File: src/rtl/iterative_divider.sv
// -----------------------------------------------------------------------------
// iterative_divider
//   Multi-cycle restoring shift-and-subtract divider for UDIV/SDIV.
//   One quotient bit is produced per cycle. Signed operands are reduced to
//   magnitudes up front, and the signs are re-applied in a single fix-up cycle.
//
// Ports
//   clock        rising-edge clock
//   reset_n      asynchronous active-low reset
//   start        one-cycle request, honoured only when idle
//   is_signed    1 = SDIV (two's complement), 0 = UDIV
//   dividend     numerator, sampled with start
//   divisor      denominator, sampled with start
//   busy         high while a division is in progress (RUN and FIX)
//   done         one-cycle pulse when the results become valid
//   quotient     result quotient, held until the next completion
//   remainder    result remainder, held until the next completion
//   div_by_zero  set when the last completed operation had a zero divisor
// -----------------------------------------------------------------------------
module iterative_divider #(
  parameter int N  = 64,
  parameter int CW = 7
) (
  input  logic         clock,
  input  logic         reset_n,
  input  logic         start,
  input  logic         is_signed,
  input  logic [N-1:0] dividend,
  input  logic [N-1:0] divisor,
  output logic         busy,
  output logic         done,
  output logic [N-1:0] quotient,
  output logic [N-1:0] remainder,
  output logic         div_by_zero
);

  typedef enum logic [1:0] {
    S_IDLE = 2'd0,
    S_RUN  = 2'd1,
    S_FIX  = 2'd2,
    S_DONE = 2'd3
  } state_t;

  // Two's complement negation; the most-negative value maps onto itself,
  // which is what makes most-negative / -1 come out as most-negative.
  function automatic logic [N-1:0] f_neg(input logic [N-1:0] x);
    f_neg = ~x + 1'b1;
  endfunction

  function automatic logic [N-1:0] f_mag(input logic [N-1:0] x, input logic sgn);
    f_mag = (sgn && x[N-1]) ? f_neg(x) : x;
  endfunction

  state_t         r_state;
  logic [CW-1:0]  r_cnt;
  logic           r_busy;
  logic           r_done;
  logic           r_dbz;
  logic [N-1:0]   r_quot;
  logic [N-1:0]   r_remd;

  logic [N-1:0]   r_rem;
  logic [N-1:0]   r_q;
  logic [N-1:0]   r_dvsr;
  logic           r_sign_q;
  logic           r_sign_r;

  logic [N:0]     w_shift;
  logic           w_ge;
  logic [N-1:0]   w_trial;
  logic           w_divz;
  logic           w_accept;

  // The shifted partial remainder needs N+1 bits because an unsigned divisor
  // may use the full N bits. When it is not smaller than the divisor the
  // difference always fits back into N bits.
  assign w_shift  = {r_rem, r_q[N-1]};
  assign w_ge     = (w_shift >= {1'b0, r_dvsr});
  assign w_trial  = w_shift[N-1:0] - r_dvsr;
  assign w_divz   = (divisor == '0);
  assign w_accept = (r_state == S_IDLE) && start;

  // Control and architecturally visible results
  always_ff @(posedge clock or negedge reset_n) begin
    if (!reset_n) begin
      r_state <= S_IDLE;
      r_cnt   <= '0;
      r_busy  <= 1'b0;
      r_done  <= 1'b0;
      r_dbz   <= 1'b0;
      r_quot  <= '0;
      r_remd  <= '0;
    end else begin
      case (r_state)
        S_IDLE: begin
          r_done <= 1'b0;
          if (start) begin
            if (w_divz) begin
              // Divide-by-zero completes immediately with ARMv8 results.
              r_quot  <= '0;
              r_remd  <= dividend;
              r_dbz   <= 1'b1;
              r_done  <= 1'b1;
              r_state <= S_DONE;
            end else begin
              r_cnt   <= CW'(N);
              r_busy  <= 1'b1;
              r_state <= S_RUN;
            end
          end
        end
        S_RUN: begin
          r_cnt <= r_cnt - 1'b1;
          if (r_cnt == CW'(1)) begin
            r_state <= S_FIX;
          end
        end
        S_FIX: begin
          r_quot  <= r_sign_q ? f_neg(r_q)   : r_q;
          r_remd  <= r_sign_r ? f_neg(r_rem) : r_rem;
          r_dbz   <= 1'b0;
          r_busy  <= 1'b0;
          r_done  <= 1'b1;
          r_state <= S_DONE;
        end
        S_DONE: begin
          r_done  <= 1'b0;
          r_state <= S_IDLE;
        end
        default: begin
          r_state <= S_IDLE;
        end
      endcase
    end
  end

  // Iteration datapath: only meaningful between an accepted start and FIX
  always_ff @(posedge clock) begin
    if (w_accept && !w_divz) begin
      r_rem    <= '0;
      r_q      <= f_mag(dividend, is_signed);
      r_dvsr   <= f_mag(divisor, is_signed);
      r_sign_q <= is_signed & (dividend[N-1] ^ divisor[N-1]);
      r_sign_r <= is_signed & dividend[N-1];
    end else if (r_state == S_RUN) begin
      r_rem <= w_ge ? w_trial : w_shift[N-1:0];
      r_q   <= {r_q[N-2:0], w_ge};
    end
  end

  assign busy        = r_busy;
  assign done        = r_done;
  assign quotient    = r_quot;
  assign remainder   = r_remd;
  assign div_by_zero = r_dbz;

endmodule

File: config.mk
export PLATFORM = ihp-sg13g2
export DESIGN_NAME = iterative_divider
export DESIGN_NICKNAME = d
export VERILOG_FILES = /design/src/rtl/iterative_divider.sv
export SDC_FILE = /design/constraint.sdc
export NUM_CORES = 1
export LEC_CHECK = 0
export ABC_AREA = 1
export BUFFER_PORTS_ARGS = -buffer_cell sg13g2_buf_2
export CORE_MARGIN = 17
export CORE_UTILIZATION = 57
export DETAILED_ROUTE_END_ITERATION = 10
export PLACE_DENSITY = 0.83
export SKIP_LAST_GASP = 1
export SYNTH_ARGS = -nofsm -noshare
export SYNTH_HDL_FRONTEND = slang
export SYNTH_SLANG_ARGS = --single-unit
File: constraint.sdc
create_clock -name clock -period 5.29 [get_ports clock]
set_input_delay 0.7935 -clock clock [delete_from_list [all_inputs] [get_ports clock]]
set_output_delay 0.7935 -clock clock [all_outputs]
set_load 0.01 [all_outputs]
# Yosys cells after proc, flatten, opt, wreduce, memory -nomap -nowiden
# Cells that the tools add are included.
[totals] regBits=334 memories=0 out_inout_bits=131 latchBits=0 elab_cells=78 ramBits=0 romBits=0
[op_classes] n_mux=29 eq_ne=8 shift=0 n_reduce_logical=15 multipliers=0 n_div=0 bitwise=7 magnitude_cmp=1 add_sub_neg=6
[ops] operator="$mux 64" n=11
[ops] operator="$add 64x1->64 const B" n=4
[ops] operator="$not 64->64" n=4
[ops] operator="$pmux 64 s2" n=2
[ops] operator="$ge 65x64->1" n=1
[ops] operator="$logic_not 64->1" n=1
[ops] operator="$sub 64x64->64" n=1
[ops] operator="$mux 7" n=2
[ops] operator="$pmux 7 s2" n=1
[ops] operator="$reduce_and 3->1" n=3
[ops] operator="$ne 2x2->1 const B" n=4
[ops] operator="$pmux 2 s4" n=1
[ops] operator="$eq 7x1->1 const B" n=1
[ops] operator="$sub 7x1->7 const B" n=1
[ops] operator="$mux 1" n=6
[ops] operator="$mux 2" n=3
[ops] operator="$reduce_bool 2->1" n=3
[ops] operator="$eq 2x2->1 const B" n=2
[ops] operator="$logic_and 1x1->1" n=4
[ops] operator="$pmux 1 s2" n=2
[ops] operator="$pmux 1 s3" n=1
[ops] operator="$reduce_bool 3->1" n=1
[ops] operator="$and 1x1->1" n=2
[ops] operator="$eq 2x1->1 const B" n=1
[ops] operator="4 further kinds" n=4

# Longest topological paths before layout
# Gate-level depths: netlist of run 1.
[depth] ltp_word=4 mapped_depth=46 mapped_depth_nobuf=44

# Worst setup path after synthesis of run 1
# No wires, ideal clock.
[synth_path] path_kind="input to register" start="input port divisor[3]" end="register r_rem[34]" path_buffers=5 slack_ns=1.136 setup_ns=0.127 t_required_ns=5.163 t_arrival_ns=4.027 cell_stages=41 path_cell_list="inv_2 -> nand4_1 -> nand2b_1 -> nor2_2 -> nand2b_2 -> nor2_2 -> nand2_2 -> nor2_2 -> nand3_1 -> nor2_2 -> nand3b_1 -> nor2_2 -> nand3b_1 -> nor2_2 -> inv_1 -> nor3_2 -> nand2_2 -> nor2_2 -> [5 not listed] -> nor2b_2 -> nand2_2 -> inv_2 -> nand3_1 -> nor4_2 -> nand3b_1 -> buf_4 -> nor2_2 -> nand2_2 -> nand2_2 -> nor2_1 -> buf_8 -> nor2_2 -> buf_8 -> buf_16 -> buf_8 -> nand2_1 -> o21ai_1"
[synth_rtl] item="from (decl)" line_no="29" text="input logic [N-1:0] divisor,"
[synth_rtl] item="to (signal assigned)" line_no="146" text="r_rem <= w_ge ? w_trial : w_shift[N-1:0];"
[synth_rtl] item="to (decl)" line_no="62" text="logic [N-1:0] r_rem;"

# Worst setup path after layout of run 1
[layout_path] start="input port dividend[2]" end="register r_q[59]"
[layout_between] elab_chain_cells=4
[layout_rtl] item="from (decl)" line_no="28" text="input logic [N-1:0] dividend,"
[layout_rtl] item="$not 64->64" line_no="47" text="f_neg = ~x + 1'b1;"
[layout_rtl] item="$add 64x1->64" line_no="47"
[layout_rtl] item="$mux 64" line_no="51" text="f_mag = (sgn && x[N-1]) ? f_neg(x) : x;"
[layout_rtl] item="$mux 64" line_no="139" text="if (w_accept && !w_divz) begin"
[layout_rtl] item="to (signal assigned)" line_no="141" text="r_q <= f_mag(dividend, is_signed);"
[layout_rtl] item="to (signal assigned)" line_no="147" text="r_q <= {r_q[N-2:0], w_ge};"
[layout_rtl] item="to (decl)" line_no="63" text="logic [N-1:0] r_q;"
# Every way passes these cells.
# A chain may end at the register's enable or synchronous reset.

==> results.tsv, run 1 <==
stage	metric	value	unit
job	MaxCap Viol Count	0	
detailed_routing	first-pass detailed-route iteration total	5	
floorplan	area of the die	95050	um2
layout	# fillers	3906	
yosys	cells taking the most area after synthesis	dfrbpq_1 (38%), nand2_1 (11%), xnor2_1 (6.9%)	
detailed_routing	vias per cell	5.716	
yosys	simple-gate share of the synthesized area	29.99	%
placed_design	routability cong.	0.5334	
floorplan	Die H	308.3	um
power_and_ir_drop	clock power share	39.5	%
worst_setup_path	most used cell, CP	nor2_1	
timing	final period utilization	89.21	%
yosys	Post-Synthesis Cell Area	42890	um2
layout	synth-to-layout area growth	11.82	%
timing	Setup Viol. Count Final	0	
detailed_routing	Vias	21810	
clock_network	CTS tree	done	
worst_setup_path	CP Buf/Inv Count	7	
detailed_routing	Antenna Nets Post-Route	0	
yosys	most frequent cells after synthesis	nand2_1 (659), nor2_1 (401), dfrbpq_1 (334)	
yosys	area leader, netlist	dfrbpq_1	
placed_design	placed cells	3754	
grt	total gr overflow	0	
placed_design	Place WS	217.3	ps
placed_design	cell area after placement	45520	um2
timing	pins over their fanout limit	0	
worst_setup_path	Startpoint Class	input port	
placed_design	# port buffers	262	
layout	ANT cells	0	
timing	fin crit period	4719	ps
yosys	dominant synthesized flop cell	dfrbpq_1	
grt	vias in the first global route	21840	
outcome	status	complete, no violations	
yosys	count of cell types in the netlist	38	
clock_network	Num CTS Buffers	51	
worst_setup_path	critical path peak fanout	5	
yosys	syn_area_per_cell	12.95	um2
grt	global-route wire length before repair	139400	um
timing	unrepaired setup endpoints after global routing	false	
yosys	mux contribution to synthesized area	0	%
floorplan	num rows	72	
layout	design area	47950	um2
worst_setup_path	slowest CP cell	nor2_1	
worst_hold_path	Min-Delay Path Class	reg -> reg	
layout	share of cells above drive strength 1	12.01	%
timing	relative slew slack	83.85	%
worst_setup_path	Setup CP Type	in -> reg	
yosys	Yosys reg bits	334	
clock_network	Clock transition at path regs	30	ps
placed_design	HPWL after detailed placement	73460	um
power_and_ir_drop	combinational share of power	3.5	%
clock_network	hold-fix buffers at CTS	0	
clock_network	Worst-Skew Late Latency	330	ps
grt	initial antenna violation count	0	
clock_network	CTS H-tree depth	3	
yosys	post-synthesis sequential area ratio	38.15	%
yosys	cell with the most instances after synthesis	nand2_1	
worst_setup_path	Critical Path RT	5500	ps
yosys	Compound-Gate Fraction of Synth Area	12.24	%
timing	Hold Worst Slack	283.5	ps
clock_network	root buf cell	buf_8	
timing	final clock skew	12.89	ps
floorplan	initial cell density of the core	57.60	%
worst_setup_path	CP top delay family	simple AND/OR/NAND/NOR gates	
timing	Final TNS setup	0	ps
worst_setup_path	CP endpoint kind	flop	
detailed_routing	initial DRC count	1202	
detailed_routing	remaining routing DRC violations	0	
timing	Slew Limit Fails	0	
detailed_routing	drt total wl	89590	um
yosys	cells after synthesis	3313	
power_and_ir_drop	Int Power	4674	uW
grt	total track usage	12.06	%
layout	final cell count without fillers	3815	
worst_setup_path	CP arrival	4930	ps
worst_setup_path	biggest cell delay along the critical path	190	ps
power_and_ir_drop	Flop pwr share	57.0	%
power_and_ir_drop	net switching power	874.1	uW
timing	Fin. Hold Viols	0	
detailed_routing	Routed WL per cell	23.48	um
power_and_ir_drop	Static Leak	1.916	uW
power_and_ir_drop	total power per unit cell area	115.7	nW/um2
floorplan	Tap Count	0	
floorplan	Die X-Extent	308.3	um
yosys	main combinational cell family by area after synthesis	simple AND/OR/NAND/NOR gates	
timing	highest clock rate	211.9	MHz
floorplan	Core Footprint	74460	um2
yosys	top-area cell type share of the netlist area	38.15	%
grt	pin count of the biggest net entering global routing	9	
yosys	Yosys Warn Count	1	
timing	worst setup margin	570.6	ps
power_and_ir_drop	Switching Fraction	15.75	%
floorplan	Ports	263	
power_and_ir_drop	Worst VDD drop	4.279	mV
layout	Final nets	3942	
clock_network	# clock sinks	334	
yosys	xor-xnor portion of the synthesized cell area	8.089	%
timing	Worst-Margin Slew	404.9	ps
clock_network	CTS max path bufs	3	
[power by group through the flow]
stage | Sequential, uW | Combinational [uW] | Clock (uW)
after floorplan | 3190 | 110 | 0
after global placement | 3190 | 187 | 0
after detailed placement | 3190 | 189 | 0
after CTS | 3160 | 190 | 2200
after global routing | 3160 | 215 | 2280
final | 3160 | 194 | 2190
[per-stage QoR]
step                      power [uW]  utilization, %
after floorplan                 3300               -
after global placement          3375           61.13
after detailed placement        3378           61.13
after CTS                       5553           64.35
after global routing            5662           64.40
final                           5550           64.40
[repair_timing]
action / in CTS / in global routing
setup endpoints to repair: 0 / 3
gates resized for setup: 0 / 1
setup buffers: 0 / 3
[worst paths after layout]
kind | startpoint | endpoint | slack [ps] | cells after the start
setup / recovery | dividend[2] | r_q[59]$_DFFE_PP_ | 570 | 41
hold / removal | quotient[22]$_DFFE_PN0P_ | quotient[22]$_DFFE_PN0P_ | 280 | 2
setup reg to reg | r_q[63]$_DFFE_PP_ | r_rem[59]$_SDFFE_PP0P_ | 920 | 44
hold reg to reg | quotient[22]$_DFFE_PN0P_ | quotient[22]$_DFFE_PN0P_ | 280 | 2
max in group asynchronous | reset_n | remainder[17]$_DFFE_PN0P_ | 3660 | 4
min in group asynchronous | reset_n | remainder[33]$_DFFE_PN0P_ | 730 | 1
[per-layer routing]
metal | global-route usage, % | vias up | wire length, um
Metal1 | - | 11580 | -
Metal2 | 27.24 | 9715 | 43170
Metal3 | 21.15 | 511 | 42890
Metal4 | 0.4011 | 2 | 3508
Metal5 | 0 | - | 19
[registers in the layout (all words and copies together) (netlist names)]
name / count
r_state: 2
busy: 1
remainder: 64
r_rem: 64
r_dvsr: 64
r_sign_r: 1
div_by_zero: 1
r_sign_q: 1
r_cnt: 7
quotient: 64
done: 1
r_q: 64
[cell usage in the layout (no fill, tap or decap), types with 5 or more instances in the layout]
| master | netlist | routed |
|---|---|---|
| o21ai_1 | 247 | 247 |
| nor2b_1 | 49 | 49 |
| nand2b_1 | 37 | 37 |
| and3_1 | 6 | 6 |
| dfrbpq_1 | 334 | 334 |
| nor3_1 | 35 | 35 |
| a221oi_1 | 6 | 6 |
| nand4_1 | 6 | 6 |
| nand2_2 | 31 | 31 |
| nor2b_2 | 5 | 5 |
| inv_1 | 326 | 326 |
| nand3b_1 | 34 | 34 |
| a21o_1 | 8 | 8 |
| buf_8 | 43 | 13 |
| nor2_1 | 401 | 401 |
| nor4_1 | 11 | 11 |
| inv_2 | 18 | 19 |
| and2_1 | 16 | 16 |
| buf_16 | 5 | 48 |
| xor2_1 | 36 | 36 |
| nor2_2 | 34 | 34 |
| buf_2 | 46 | 274 |
| inv_4 | 12 | 12 |
| buf_1 | 121 | 207 |
| xnor2_1 | 203 | 203 |
| a21oi_1 | 231 | 231 |
| nor3_2 | 8 | 8 |
| buf_4 | 25 | 6 |
| nand2_1 | 659 | 659 |
| a22oi_1 | 64 | 64 |
| tiehi | 1 | 194 |
| nand3_1 | 246 | 246 |
[logic make-up (layout without fill, tap and decap cells)]
kind of cell	Yosys count	after routing
xor gates and xnor gates	239	239
DFF	334	334
and+or+nand+nor	1585	1585
buffers and inverters	596	905
other	1	194
AOI/OAI and AO/OA	558	558
[tightest hold or removal path, stage by stage (launching register included)]
cell	delay, ps
dfrbpq_1	170
nand2_1	40
o21ai_1	40
[cell type report]
type / instances / area [um2] / share of cell area, %
Tie cell: 194 / 1408 / 2.936
Inverter: 356 / 2036 / 4.245
Multi-Input combinational cell: 2382 / 21580 / 45.01
Clock buffer: 57 / 2390 / 4.983
Timing Repair Buffer: 491 / 4169 / 8.695
Clock inverter: 1 / 7.258 / 0.01513
Sequential cell: 334 / 16360 / 34.12
Note: power is estimated with default switching activity, not from simulation.
==> inputs of run 2 (changes only) <==
==> constraint.sdc (replaced) <==
create_clock -name clock -period 5.4 [get_ports clock]
set_input_delay 0.81 -clock clock [delete_from_list [all_inputs] [get_ports clock]]
set_output_delay 0.81 -clock clock [all_outputs]
set_load 0.01 [all_outputs]
==> results.tsv, run 2 (same netlist as run 1, synthesis figures left out) <==
stage	metric	value	unit	change
timing	Hold Worst Slack	285.9	ps	was 283.5 ps
clock_network	CTS H-tree depth	3		unchanged
worst_setup_path	most used cell, CP	nor2_2		was nor2_1
floorplan	Core Footprint	74460	um2	unchanged
grt	vias in the first global route	21630		was 21840
floorplan	num rows	72		unchanged
power_and_ir_drop	Flop pwr share	57.1	%	was 57.0%
floorplan	Tap Count	0		unchanged
layout	share of cells above drive strength 1	11.84	%	was 12.01%
floorplan	area of the die	95050	um2	unchanged
clock_network	hold-fix buffers at CTS	0		unchanged
timing	Setup Viol. Count Final	0		unchanged
timing	highest clock rate	203.9	MHz	
power_and_ir_drop	Switching Fraction	15.64	%	was 15.75%
detailed_routing	Vias	21790		was 21810
clock_network	CTS tree	done		unchanged
clock_network	Worst-Skew Late Latency	330	ps	about the same
power_and_ir_drop	Int Power	4579	uW	was 4674 uW
power_and_ir_drop	net switching power	849.0	uW	was 874.1 uW
placed_design	HPWL after detailed placement	73920	um	was 73460 um
timing	relative slew slack	79.24	%	was 83.85%
clock_network	Num CTS Buffers	51		unchanged
timing	Worst-Margin Slew	520.6	ps	was 404.9 ps
placed_design	# port buffers	262		unchanged
timing	Slew Limit Fails	0		unchanged
power_and_ir_drop	clock power share	39.4	%	was 39.5%
clock_network	# clock sinks	334		unchanged
worst_setup_path	Critical Path RT	5600	ps	was 5500 ps
placed_design	routability cong.	0.5290		was 0.5334
floorplan	Die H	308.3	um	unchanged
timing	final period utilization	90.83	%	
layout	synth-to-layout area growth	11.67	%	was 11.82%
detailed_routing	Antenna Nets Post-Route	0		unchanged
floorplan	Ports	263		unchanged
worst_setup_path	Setup CP Type	in -> reg		unchanged
detailed_routing	Metal4 wire length	4018	um	was 3508 um
clock_network	root buf cell	buf_8		unchanged
worst_setup_path	CP arrival	5110	ps	was 4930 ps
layout	commonest cells after routing, fill and taps aside	nand2_1 (659), nor2_1 (401), dfrbpq_1 (334), inv_1 (326), buf_2 (274)		unchanged
grt	total gr overflow	0		unchanged
grt	global-route wire length before repair	138900	um	was 139400 um
timing	Fin. Hold Viols	0		unchanged
power_and_ir_drop	Power Total	5430	uW	was 5550 uW
worst_setup_path	CP endpoint kind	flop		unchanged
floorplan	Die X-Extent	308.3	um	unchanged
worst_setup_path	Startpoint Class	input port		unchanged
outcome	status	complete, no violations		unchanged
timing	fin crit period	4905	ps	
timing	pins over their fanout limit	0		unchanged
detailed_routing	post-route Metal2 wirelength	42330	um	was 43170 um
power_and_ir_drop	Worst VDD drop	2.374	mV	was 4.279 mV
layout	ANT cells	0		unchanged
detailed_routing	remaining routing DRC violations	0		unchanged
floorplan	initial cell density of the core	57.60	%	unchanged
detailed_routing	vias per cell	5.710		was 5.716
grt	initial antenna violation count	0		unchanged
layout	commonest non-fill, non-tap cell in the layout	nand2_1		unchanged
power_and_ir_drop	Static Leak	1.907	uW	was 1.916 uW
clock_network	Clock transition at path regs	30	ps	about the same
detailed_routing	Metal3 WL	42870	um	was 42890 um
worst_setup_path	slowest CP cell	nor4_2		was nor2_1
worst_setup_path	reg-to-reg setup timing slack	1050	ps	was 920 ps
worst_setup_path	biggest cell delay along the critical path	220	ps	was 190 ps
layout	Final nets	3943		was 3942
detailed_routing	initial DRC count	1267		was 1202
detailed_routing	Routed WL per cell	23.39	um	was 23.48 um
grt	pin count of the biggest net entering global routing	9		unchanged
power_and_ir_drop	total power per unit cell area	113.4	nW/um2	was 115.7 nW/um2
clock_network	CTS max path bufs	3		unchanged
worst_setup_path	critical path peak fanout	6		was 5
worst_hold_path	Min-Delay Path Class	reg -> reg		unchanged
grt	total track usage	12.03	%	was 12.06%
power_and_ir_drop	combinational share of power	3.5	%	about the same
timing	final clock skew	8.359	ps	was 12.89 ps
detailed_routing	drt total wl	89260	um	was 89590 um
job	MaxCap Viol Count	0		unchanged
detailed_routing	first-pass detailed-route iteration total	5		unchanged
## run 2: cell count changes in the layout (fill, tap and decap cells not counted)
cell   previous run  this run
buf_8            13        10
buf_4             6         3
buf_1           207       214
## run 2: layer usage
layer   GRT usage (%)  vias up  share of wire, %
Metal1              -    11620                 -
Metal4         0.5393        8               4.5
Metal2          27.01     9596                47
Metal3          21.11      569                48
Metal5              0        -             0.045
## run 2: repair_timing
action | in CTS | in global routing
endpoints found under the setup margin | 0 | 117
setup buffers | 0 | 7
gates resized for setup | 0 | 1
endpoints found under the hold margin | 0 | 0
## run 2: worst max-delay path: cells and delay by family
family / cells / cell delay, ps
simple gates: 32 / 3480
buf+inv: 9 / 830
## run 2: power groups by stage
stage                     sequential, uW  clock [uW]  combinational (uW)
after global routing                3100        2230                 212
after CTS                           3100        2150                 187
final                               3100        2140                 192
after global placement              3120           0                 182
after detailed placement            3120           0                 186
after floorplan                     3120           0                 108
## run 2: final timing paths
| path | from | end | cells after the start |
|---|---|---|---|
| max in group asynchronous | reset_n | remainder[18]$_DFFE_PN0P_ | 6 |
| min in group asynchronous | reset_n | quotient[62]$_DFFE_PN0P_ | 1 |
| worst min register to register | quotient[18]$_DFFE_PN0P_ | quotient[18]$_DFFE_PN0P_ | 2 |
| worst min-delay path | quotient[18]$_DFFE_PN0P_ | quotient[18]$_DFFE_PN0P_ | 2 |
| worst max-delay path | divisor[1] | r_q[58]$_DFFE_PP_ | 41 |
| worst max register to register | r_q[63]$_DFFE_PP_ | r_rem[62]$_SDFFE_PP0P_ | 44 |
## run 2: through the flow
step / area, um2 / std cells / setup slack (ps) / util, % / setup TNS [ps]
after global routing: 47890 / 3816 / -28.35 / 64.32 / -285.0
after floorplan: 44290 / 3506 / 1229 / - / 0
after detailed placement: 45440 / 3751 / 174.3 / 61.02 / 0
after CTS: 47840 / 3809 / 519.7 / 64.24 / 0
after global placement: 45440 / 3751 / 340.6 / 61.02 / 0
final: 47890 / 3816 / 495.3 / 64.32 / 0
## run 2: final cells by class
class,count,area [um2]
flip-flops and latches,334,16360
fillers,3975,26570
multi-input cells,2382,21580
tie cells,194,1408
inverters,356,2036
clock inverters,1,7.258
clock buffers,57,2390
repair buffers,492,4106
==> inputs of run 3 (changes only) <==
--- a/config.mk
+++ b/config.mk
@@ -10,6 +10,7 @@
 export CORE_MARGIN = 17
 export CORE_UTILIZATION = 57
 export DETAILED_ROUTE_END_ITERATION = 10
+export MAX_ROUTING_LAYER = Metal4
 export PLACE_DENSITY = 0.83
 export SKIP_LAST_GASP = 1
 export SYNTH_ARGS = -nofsm -noshare
==> results.tsv, run 3 (same netlist as run 1, synthesis figures left out) <==
stage	metric	value	unit	change
outcome	status	complete, no violations		unchanged
grt	vias in the first global route	21780		was 21630
power_and_ir_drop	Static Leak	1.907	uW	about the same
floorplan	Tap Count	0		unchanged
floorplan	Die H	308.3	um	unchanged
job	MaxCap Viol Count	0		unchanged
clock_network	Num CTS Buffers	51		unchanged
detailed_routing	Metal3 WL	42880	um	was 42870 um
timing	worst setup margin	497.3	ps	was 495.3 ps
layout	Seq. cell area	16360	um2	unchanged
layout	commonest cells after routing, fill and taps aside	nand2_1 (659), nor2_1 (401), dfrbpq_1 (334), inv_1 (326), buf_2 (274)		unchanged
layout	final core occ	64.32	%	unchanged
clock_network	CTS tree	done		unchanged
placed_design	cell area after placement	45440	um2	unchanged
timing	final period utilization	90.79	%	was 90.83%
grt	total gr overflow	0		unchanged
clock_network	Clock transition at path regs	30	ps	about the same
grt	global-route wire length before repair	139200	um	was 138900 um
layout	# fillers	3975		unchanged
detailed_routing	vias per cell	5.720		was 5.710
layout	commonest non-fill, non-tap cell in the layout	nand2_1		unchanged
detailed_routing	Antenna Nets Post-Route	0		unchanged
layout	design area	47890	um2	unchanged
detailed_routing	Routed WL per cell	23.44	um	was 23.39 um
timing	Worst-Margin Slew	528.8	ps	was 520.6 ps
floorplan	num rows	72		unchanged
timing	Slew Limit Fails	0		unchanged
placed_design	routability cong.	0.6577		was 0.5290
worst_setup_path	CP endpoint kind	flop		unchanged
grt	pin count of the biggest net entering global routing	9		unchanged
worst_setup_path	Setup CP Type	in -> reg		unchanged
detailed_routing	Vias	21830		was 21790
grt	initial antenna violation count	0		unchanged
worst_setup_path	slowest CP cell	nor4_2		unchanged
power_and_ir_drop	total power per unit cell area	113.4	nW/um2	about the same
timing	Fin. Hold Viols	0		unchanged
detailed_routing	uppermost routed layer	Metal4		was Metal5
detailed_routing	drt total wl	89440	um	was 89260 um
timing	Final TNS setup	0	ps	unchanged
floorplan	initial cell density of the core	57.60	%	unchanged
worst_setup_path	critical path peak fanout	7		was 6
timing	pins over their fanout limit	0		unchanged
clock_network	Worst-Skew Late Latency	330	ps	about the same
layout	footprint of the multi-input gates	21580	um2	unchanged
worst_setup_path	CP arrival	5100	ps	was 5110 ps
placed_design	HPWL after detailed placement	73920	um	unchanged
worst_setup_path	Critical Path RT	5600	ps	about the same
detailed_routing	remaining routing DRC violations	0		unchanged
clock_network	root buf cell	buf_8		unchanged
layout	synth-to-layout area growth	11.67	%	unchanged
worst_setup_path	Startpoint Class	input port		unchanged
worst_setup_path	most used cell, CP	nor2_2		unchanged
detailed_routing	Metal4 wire length	3953	um	was 4018 um
timing	fin crit period	4903	ps	was 4905 ps
power_and_ir_drop	Worst VDD drop	2.376	mV	was 2.374 mV
floorplan	Die X-Extent	308.3	um	unchanged
timing	final clock skew	8.547	ps	was 8.359 ps
clock_network	# clock sinks	334		unchanged
grt	total track usage	16.60	%	was 12.03%
timing	highest clock rate	204.0	MHz	was 203.9 MHz
layout	Final nets	3943		unchanged
worst_hold_path	Min-Delay Path Class	reg -> reg		unchanged
floorplan	area of the die	95050	um2	unchanged
placed_design	Place WS	174.3	ps	unchanged
clock_network	CTS H-tree depth	3		unchanged
floorplan	Core Footprint	74460	um2	unchanged
clock_network	CTS max path bufs	3		unchanged
timing	relative slew slack	78.91	%	was 79.24%
detailed_routing	post-route Metal2 wirelength	42610	um	was 42330 um
worst_setup_path	biggest cell delay along the critical path	220	ps	about the same
detailed_routing	first-pass detailed-route iteration total	5		unchanged
floorplan	Ports	263		unchanged
detailed_routing	initial DRC count	1245		was 1267
timing	Setup Viol. Count Final	0		unchanged
layout	ANT cells	0		unchanged
placed_design	# port buffers	262		unchanged
timing	Hold Worst Slack	286.4	ps	was 285.9 ps
layout	share of cells above drive strength 1	11.84	%	unchanged
## run 3: cell counts in the layout (fill, tap and decap cells not counted)
Identical to the previous run, type by type.
## run 3: final timing paths
check,start,end,slack (ps),cells past startpoint
max,divisor[1],r_q[14]$_DFFE_PP_,500,41
min,quotient[57]$_DFFE_PN0P_,quotient[57]$_DFFE_PN0P_,290,2
max reg2reg,r_q[63]$_DFFE_PP_,r_rem[22]$_SDFFE_PP0P_,1060,44
min reg2reg,quotient[57]$_DFFE_PN0P_,quotient[57]$_DFFE_PN0P_,290,2
max in group asynchronous,reset_n,remainder[16]$_DFFE_PN0P_,3530,6
min in group asynchronous,reset_n,quotient[62]$_DFFE_PN0P_,720,1
## run 3: metrics by stage
| stage | std cells | power, uW |
|---|---|---|
| floorplan | 3506 | 3232 |
| global placement | 3751 | 3306 |
| detailed placement | 3751 | 3309 |
| CTS | 3809 | 5433 |
| global route | 3816 | 5538 |
| finish | 3816 | 5432 |
## run 3: worst max-delay path, delay by kind of cell
family          cells  cell delay (ps)
simple gates       29             3160
compound gates      2              160
buf+inv            10              960
## run 3: layer usage
layer,up-vias,GRT usage [%]
Metal1,11600,-
Metal2,9650,27.03
Metal3,578,21.13
Metal4,0,0.5304
Metal5,-,-
## run 3: what timing repair did
item | CTS | global route
endpoints found under the hold margin | 0 | 0
hold buffers | 0 | 0
setup endpoints to repair | 0 | 118
setup buffers | 0 | 7
resized for setup | 0 | 1
## run 3: layout make-up
| class | count | share of cell area [%] |
|---|---|---|
| multi-input combinational | 2382 | 45.07 |
| timing repair buffer | 492 | 8.574 |
| clock buffer | 57 | 4.990 |
| tie | 194 | 2.940 |
| inverter | 356 | 4.251 |
| sequential | 334 | 34.17 |
| clock inverter | 1 | 0.01515 |
## run 3: report_power, final
group	total [uW]	switching, uW	internal (uW)
sequential	3100	0	3100
clock	2140	732	1410
combinational	192	119	72.2
